`src/rtl/bcd_seg_display.sv`:
```
// rtl/bcd_seg_display.sv - iterative binary-to-BCD converter driving active-low 7-segment digits
module bcd_seg_display #(
  parameter int IN_W     = 8,
  parameter int DIGITS   = 3,
  parameter bit BLANK_LZ = 1'b1
) (
  input  logic                  clk,
  input  logic                  rst,
  input  logic                  start,
  input  logic [IN_W-1:0]       value,
  output logic                  busy,
  output logic                  done,
  output logic [4*DIGITS-1:0]   bcd,
  output logic [7*DIGITS-1:0]   segs,
  output logic                  overflow
);

  // Number of decimal digits needed to hold v.
  function automatic int dec_digits(input int v);
    int n;
    int x;
    n = 1;
    x = v;
    while (x >= 10) begin
      x = x / 10;
      n = n + 1;
    end
    return n;
  endfunction

  function automatic int pow10(input int n);
    int p;
    p = 1;
    for (int i = 0; i < n; i++) p = p * 10;
    return p;
  endfunction

  // Scratch holds the full decimal result of the largest input, even if wider than DIGITS.
  localparam int          NS   = dec_digits((1 << IN_W) - 1);
  localparam int          SW   = 4 * NS;
  localparam int          CW   = $clog2(IN_W + 1);
  localparam logic [31:0] MAXV = 32'(pow10(DIGITS) - 1);

  typedef enum logic [1:0] {IDLE, SHIFT, DONE} state_t;

  state_t              state_q, state_nxt;
  logic [IN_W-1:0]     value_q;
  logic [IN_W-1:0]     shift_q, shift_nxt;
  logic [SW-1:0]       scratch_q, scratch_adj, scratch_nxt;
  logic [CW-1:0]       count_q;
  logic                last_shift;
  logic [4*(NS+DIGITS)-1:0] scratch_pad;
  logic [4*DIGITS-1:0] bcd_fin;
  logic                ovf_fin;

  function automatic logic [6:0] seg7(input logic [3:0] n);
    case (n)
      4'd0:    seg7 = 7'b1000000;
      4'd1:    seg7 = 7'b1111001;
      4'd2:    seg7 = 7'b0100100;
      4'd3:    seg7 = 7'b0110000;
      4'd4:    seg7 = 7'b0011001;
      4'd5:    seg7 = 7'b0010010;
      4'd6:    seg7 = 7'b0000010;
      4'd7:    seg7 = 7'b1111000;
      4'd8:    seg7 = 7'b0000000;
      4'd9:    seg7 = 7'b0011000;
      default: seg7 = 7'b0111111;
    endcase
  endfunction

  // Full display image: dashes on overflow, otherwise digits with optional leading-zero blanking.
  function automatic logic [7*DIGITS-1:0] segs_of(input logic [4*DIGITS-1:0] b, input logic ovf);
    logic [7*DIGITS-1:0] s;
    logic                hz;
    s  = '0;
    hz = 1'b1;
    for (int k = DIGITS - 1; k >= 0; k--) begin
      hz = hz & (b[4*k +: 4] == 4'd0);
      if (ovf)
        s[7*k +: 7] = 7'b0111111;
      else if (BLANK_LZ && (k > 0) && hz)
        s[7*k +: 7] = 7'b1111111;
      else
        s[7*k +: 7] = seg7(b[4*k +: 4]);
    end
    return s;
  endfunction

  // One shift-and-add-3 step: correct every nibble >= 5, then shift {scratch, shift} left.
  always_comb begin
    scratch_adj = scratch_q;
    for (int i = 0; i < NS; i++) begin
      if (scratch_q[4*i +: 4] >= 4'd5)
        scratch_adj[4*i +: 4] = scratch_q[4*i +: 4] + 4'd3;
    end
    scratch_nxt = {scratch_adj[SW-2:0], shift_q[IN_W-1]};
    shift_nxt   = shift_q << 1;
    scratch_pad = {{(4*DIGITS){1'b0}}, scratch_nxt};
    bcd_fin     = scratch_pad[4*DIGITS-1:0];
    ovf_fin     = 32'(value_q) > MAXV;
    last_shift  = (count_q == CW'(IN_W - 1));
  end

  // Next-state and handshake outputs.
  always_comb begin
    state_nxt = state_q;
    busy      = 1'b0;
    done      = 1'b0;
    case (state_q)
      IDLE:    if (start) state_nxt = SHIFT;
      SHIFT: begin
        busy = 1'b1;
        if (last_shift) state_nxt = DONE;
      end
      DONE: begin
        done      = 1'b1;
        state_nxt = IDLE;
      end
      default: state_nxt = IDLE;
    endcase
  end

  // Datapath registers; results are captured on the final shift so they appear with done.
  always_ff @(posedge clk) begin
    if (rst) begin
      state_q   <= IDLE;
      value_q   <= '0;
      shift_q   <= '0;
      scratch_q <= '0;
      count_q   <= '0;
      bcd       <= '0;
      segs      <= segs_of('0, 1'b0);
      overflow  <= 1'b0;
    end else begin
      state_q <= state_nxt;
      case (state_q)
        IDLE: begin
          if (start) begin
            value_q   <= value;
            shift_q   <= value;
            scratch_q <= '0;
            count_q   <= '0;
          end
        end
        SHIFT: begin
          scratch_q <= scratch_nxt;
          shift_q   <= shift_nxt;
          count_q   <= count_q + CW'(1);
          if (last_shift) begin
            bcd      <= bcd_fin;
            segs     <= segs_of(bcd_fin, ovf_fin);
            overflow <= ovf_fin;
          end
        end
        default: ;
      endcase
    end
  end

endmodule

```
`config.mk`:
```
export PLATFORM = asap7
export DESIGN_NAME = bcd_seg_display
export DESIGN_NICKNAME = d
export VERILOG_FILES = /design/src/rtl/bcd_seg_display.sv
export SDC_FILE = /design/constraint.sdc
export NUM_CORES = 1
export LEC_CHECK = 0
export BUFFER_PORTS_ARGS = -buffer_cell BUFx2_ASAP7_75t_R
export CAP_MARGIN = 40
export CORE_UTILIZATION = 25
export CORNER = TC
export CTS_CLUSTER_DIAMETER = 30
export DETAILED_ROUTE_END_ITERATION = 8
export GPL_ROUTABILITY_DRIVEN = 0
export PLACE_DENSITY_LB_ADDON = 0.12
export SLEW_MARGIN = 20
export SYNTH_ARGS = -nofsm -noshare
export SYNTH_HDL_FRONTEND = slang
export SYNTH_SLANG_ARGS = --single-unit
```
`constraint.sdc`:
```
# times in ps, capacitances in fF
create_clock -name clk -period 890 [get_ports clk]
set_clock_uncertainty 15 [all_clocks]
set_input_delay 89 -clock clk [delete_from_list [all_inputs] [get_ports clk]]
set_output_delay 89 -clock clk [all_outputs]
set_load 3 [all_outputs]
```
==> run metrics, run 1 <==
switching portion of total power=24.4%; Slew headroom=31.5%; Ports=47; Final Net Count=450; sequential-to-total area share from yosys stat=approximately a third; delay-heaviest family, CP=simple AND/OR/NAND/NOR gates; largest family of logic cells by synthesized area=compound AO/OA/AOI/OAI gates; Post-synth ARST share=0%; final WL=between 1 and 1.5 mm; drt drc=0; WL M2=about 530 um; final core utilization=roughly 28%; Core ar.=between 150 and 200 sq um; first-pass GRT wire length=between 1.5 and 2 mm; Resize count post-CTS=0; CP arrival=523 ps; ranking of synthesized cells by instance count=DFFHQNx1, INVx1, NAND2x1; adder-cell share of the synthesized area=0%; Synth area leader=DFFHQNx1; multi-input logic area=around 28 sq um; Final period util=a little over half; antenna cells=0; clock power share=41.8%; Worst Path Max Fanout=24; CTS sink count=59; Critical Path Start Type=register; pre-CTS WS=between 400 and 500 ps; worst-margin pin slew=roughly 220 ps; clk root buf=BUFx4; Cell Area, Synth=around 51 sq um; XOR/XNOR Fraction of Synth Area=under 10%; M4 routed WL=80 um; status=finished clean; grt total ovfl=0; FF/Latch Area=roughly 17 sq um; CTS tree=built; sum of negative setup slack=0 ps; Max Clk Rate=slightly above 2000 MHz; via count=roughly 3.7k; Pre-antenna DRT Iters=4; die area=263 sq um; synthesized flop and latch total=just under 60; hpwl dp=approximately 800 um; CP endpoint kind=register; Final Hold Fails=0; Syn Area/Cell=roughly 0.12 sq um; RSZ-0062 raised after global routing=no; All-Layer GR Usage=5.28%; Initial Utilization=roughly 25%; CP Class=register to register; CP max-delay cell=NAND2x1; Synth area leaders=DFFHQNx1, OA211x2, NAND2x1; fill count=between 900 and 1k; cell internal pwr=approximately 0.12 mW; Yosys cell types=36; top_reg_cell synth=DFFHQNx1; fin worst setup slack=approximately 400 ps; # port buffers=45; Std-Cell Rows=52; maximum clock path buffer count=2; simple-gate share of the synthesized area=20.2%; Comb pwr share=slightly above 7%; Reg clk slew, reported paths=slightly above 20 ps; Pwr per Cell Area=around 2800 mW/mm^2; DIE HEIGHT=~16 um; placed cell count=roughly 530; Sequential Power Share=51.1%; Non-Filler Instances=548; count leader, synth=DFFHQNx1; Vias/cell=6.69; Clk Latency, worst-skew pair=around 62 ps; Lkg Pwr=roughly 56 nW; area grow syn2layout=11.7%; total power=~0.16 mW; Num CTS Buffers=9; Data required, critical path=923 ps; Sw Pwr=between 0.03 and 0.04 mW; Mapped Cells=between 400 and 500; fin. max-slew vios=0; Die X=approximately 16 um; Synth Warn #=1; peak supply drop=slightly below 800 uV; Iter 0 DRT Violations=103; pin count of the biggest net entering global routing=32; hold_buf cts=0; hold crit path type=register to register; share of the synthesized area in the top cell type=between 30% and 40%; Setup Viol. Count Final=0; post-route ant nets=0; CP peak stage delay=about 100 ps; CP bufs+invs=3; Compound-Gate Fraction of Synth Area=between 30 and 40%; WL/cell=slightly above 2 um; Syn Nets=about 420; share of cells above drive strength 1=~36%; H-Tree Depth=3; Setup Fix Bufs, Post-CTS=0; routed length on M3=approximately 480 um; number of max-cap violations=0; Final min period=489 ps; vias in the first global route=3,337; CP cell instances=INVx1 -> NAND2x1 -> INVx2 -> AND5x1 -> BUFx3 -> AND3x2 -> OA211x2 -> AOI22x1
## cell families after synthesis
| logic type | Yosys count |
|---|---|
| simple gates | 115 |
| xor+xnor | 10 |
| buf+inv | 87 |
| other cells | 1 |
| flops | 59 |
| compound gates | 140 |
## cell usage in the layout (no fill, tap or decap), types with 2 or more instances in the layout
master	instances
DFFHQNx1	59
INVx1	55
BUFx2	47
NAND2x1	31
OA211x2	27
AND2x2	26
AO21x1	25
OA21x2	21
NOR2x1	17
AND3x1	15
OAI21x1	15
OR3x1	12
AO32x1	10
AO221x1	10
AOI211x1	10
BUFx4	9
XNOR2x2	8
AOI21x1	8
OR2x2	6
AOI22x1	5
OAI22x1	4
OR4x1	3
BUFx10	3
AND4x1	2
BUFx3	2
## cell type report
type	count	share of cell area [%]
clock buffer	14	2.97
sequential	59	30.5
inverter	56	4.36
multi-input combinational	265	50.3
timing repair buffer	47	6.12
tap	104	5.37
tie	1	0.0775
clock inverter	2	0.310
## power groups by stage
stage	Clock (mW)	Sequential, mW	Combinational, mW
after floorplan	0	0.0833	0.0103
after global placement	0	0.0839	0.0113
after detailed placement	0	0.0839	0.0113
after CTS	0.0676	0.0807	0.0113
after global routing	0.0704	0.0808	0.0119
final	0.0661	0.0807	0.0112
## worst paths after layout
check	start	slack, ps	cells past startpoint	end
worst min register to register	segs[7]	37	1	segs[7]
worst max-delay path	state_q[0]	401	8	segs[12]
worst min-delay path	segs[7]	37	1	segs[7]
worst max register to register	state_q[0]	401	8	segs[12]
## per-stage QoR
stage / hold WS [ps] / instance area [sq um]
floorplan: 35.8 / 50.5
global placement: 37.5 / 54.6
detailed placement: 38.0 / 54.6
CTS: 38.1 / 56.5
global route: 40.4 / 56.5
finish: 37.3 / 56.5
## flip-flops by register name, indices dropped and copies added, names as in the netlist
signal     count
segs          21
bcd           12
scratch_q     12
shift_q        8
count_q        4
state_q        2
## metal layers
layer,global-route usage (%),part of all wire (%),vias to the layer above
M1,-,-,1478
M2,13.0,47,2000
M3,9.28,43,157
M4,1.81,7.1,29
M5,1.91,2.9,0
M6,0,0,0
M7,0,0,-
Note: power is estimated with default switching activity, not from simulation.
==> run 2, diff against run 1 <==
==> constraint.sdc (replaced) <==
# times in ps, capacitances in fF
create_clock -name clk -period 470 [get_ports clk]
set_clock_uncertainty 15 [all_clocks]
set_input_delay 47 -clock clk [delete_from_list [all_inputs] [get_ports clk]]
set_output_delay 47 -clock clk [all_outputs]
set_load 3 [all_outputs]
==> run 2 against run 1 <==
- sequential power up 90%
- worst setup slack worse by 300 ps
- via count up 0.22%
- critical path type unchanged
- critical endpoint unchanged
- largest cell class unchanged
- highest routed layer unchanged
==> run metrics, run 2 (synthesis gave the netlist of run 1 again) <==
Pre-antenna DRT Iters=4 (unchanged); most frequent cells in the layout=DFFHQNx1, INVx1, BUFx2, NAND2x1, OA211x2 (unchanged); status=finished clean (unchanged); Worst Path Max Fanout=14 (was 24); Final Hold Fails=0 (unchanged); share of cells above drive strength 1=36.4% (was 35.6%); Die X=16.2 um (unchanged); grt total ovfl=0 (unchanged); final WL=1.13 mm (was 1.12 mm); H-Tree Depth=3 (unchanged); Data required, critical path=505 ps (was 923 ps); drt drc=0 (unchanged); Clk Latency, worst-skew pair=63 ps (was 62 ps); Final Net Count=456 (was 450); Std-Cell Rows=52 (unchanged); routed length on M3=529 um (was 483 um); Pwr per Cell Area=5840 mW/mm^2 (was 2800 mW/mm^2); die area=263 sq um (unchanged); r2r worst-path depth=6 (was 8); Max Clk Rate=2730 MHz (was 2040 MHz); Num CTS Buffers=9 (unchanged); Final period util=78.0% (was 55.0%); vias in the first global route=3,404 (was 3,337); CTS sink count=59 (unchanged); clk root buf=BUFx4 (unchanged); sum of negative setup slack=0 ps (unchanged); CTS tree=built (unchanged); placed cell count=538 (was 532); Reg clk slew, reported paths=22 ps (was 21 ps); Largest register FFs=21 (unchanged); antenna cells=0 (unchanged); R2R Path End=segs[12] (unchanged); WL M2=491 um (was 525 um); hold_ws=11.8 ps (was 37.3 ps); CP arrival=401 ps (was 523 ps); hold crit path type=primary input to register (was register to register); # port buffers=45 (unchanged); Slew headroom=46.2% (was 31.5%); Setup Fix Bufs, Post-CTS=0 (unchanged); via count=3,672 (was 3,664); flop2flop setup slack=104 ps (was 401 ps); post-route ant nets=0 (unchanged); hold_buf cts=0 (unchanged); RSZ-0062 raised after global routing=no (unchanged); Non-Filler Instances=554 (was 548); worst-margin pin slew=172 ps (was 219 ps); commonest non-fill, non-tap cell in the layout=DFFHQNx1 (unchanged); Core ar.=199 sq um (unchanged); peak supply drop=1670 uV (was 788 uV); maximum clock path buffer count=2 (unchanged); hpwl dp=794 um (was 795 um); All-Layer GR Usage=5.39% (was 5.28%); Lkg Pwr=58.1 nW (was 55.9 nW); M4 routed WL=90 um (was 80 um); pin count of the biggest net entering global routing=24 (was 32); largest reg by FF count=segs (unchanged); CP endpoint kind=register (unchanged); Iter 0 DRT Violations=105 (was 103); Setup Viol. Count Final=0 (unchanged); Worst Setup SP=scratch_q[7] (was state_q[0]); fin. max-slew vios=0 (unchanged); Final min period=366 ps (was 489 ps); Resize count post-CTS=0 (unchanged); Worst R2R Start=scratch_q[7] (was state_q[0]); area grow syn2layout=14.2% (was 11.7%); first-pass GRT wire length=1.77 mm (was 1.74 mm); largest registers=segs x21, bcd x12, scratch_q x12 (unchanged); Initial Utilization=25.4% (unchanged); Vias/cell=6.63 (was 6.69); number of max-cap violations=0 (unchanged); Critical Path Start Type=register (unchanged); Ports=47 (unchanged); worst setup path end=segs[12] (unchanged); CP Class=register to register (unchanged); DIE HEIGHT=16.2 um (unchanged); WL/cell=2.04 um (was 2.05 um)
## run 2: changes by cell type in the layout (fill, tap and decap cells not counted), sizes merged
cell | previous run | this run
BUF | 61 | 69
INV | 58 | 56
## run 2: stage by stage
| stage | worst slack [ps] | area (sq um) | power (mW) | utilization [%] |
|---|---|---|---|---|
| 5_1_grt | 92.2 | 57.7 | 0.347 | 29.1 |
| 3_3_place_gp | 108 | 55.2 | 0.181 | 27.8 |
| 2_1_floorplan | 157 | 50.5 | 0.177 | - |
| 4_1_cts | 106 | 57.7 | 0.341 | 29.1 |
| 6_report | 104 | 57.7 | 0.337 | 29.1 |
| 3_5_place_dp | 104 | 55.2 | 0.181 | 27.8 |
## run 2: cell type report
| type | instances | area [sq um] |
|---|---|---|
| Multi-Input combinational cell | 265 | 28.4 |
| Inverter | 56 | 2.46 |
| Clock buffer | 16 | 2.51 |
| Tap cell | 104 | 3.03 |
| Timing Repair Buffer | 53 | 4.04 |
| Tie cell | 1 | 0.0437 |
| Sequential cell | 59 | 17.2 |
| Fill cell | 951 | 141 |
## run 2: worst min-delay path by stage
stage,start,endpoint,slack (ps),cells past startpoint
floorplan,segs[7],segs[7],36,1
global placement,segs[12],segs[12],37,1
detailed placement,segs[8],segs[8],38,1
CTS,value[3],shift_q[3],9,4
global route,value[7],shift_q[7],8,4
finish,value[5],shift_q[5],12,4
## run 2: power breakdown
part	leakage (nW)	internal [mW]	total (mW)	switching [mW]
registers	12.9	0.150	0.153	0.00233
logic	41.7	0.00914	0.0220	0.0128
clock network	3.46	0.104	0.162	0.0581
total	58.1	0.264	0.337	0.0732
## run 2: routing by layer
metal / global-route usage (%) / vias to the layer above / share of wire (%)
M2: 12.5 / 1997 / 43
M5: 1.35 / 0 / 1.9
M1: - / 1491 / -
M4: 2.53 / 33 / 8.0
M3: 10.0 / 151 / 47
M7: 0 / - / 0
M6: 0 / 0 / 0
## run 2: critical path, cell delays in order (launching register included)
cell	delay [ps]
DFFHQNx1	98
NAND2x1	61
NOR2x1	35
OR5x1	57
AND3x2	29
OA211x2	41
AOI22x1	14
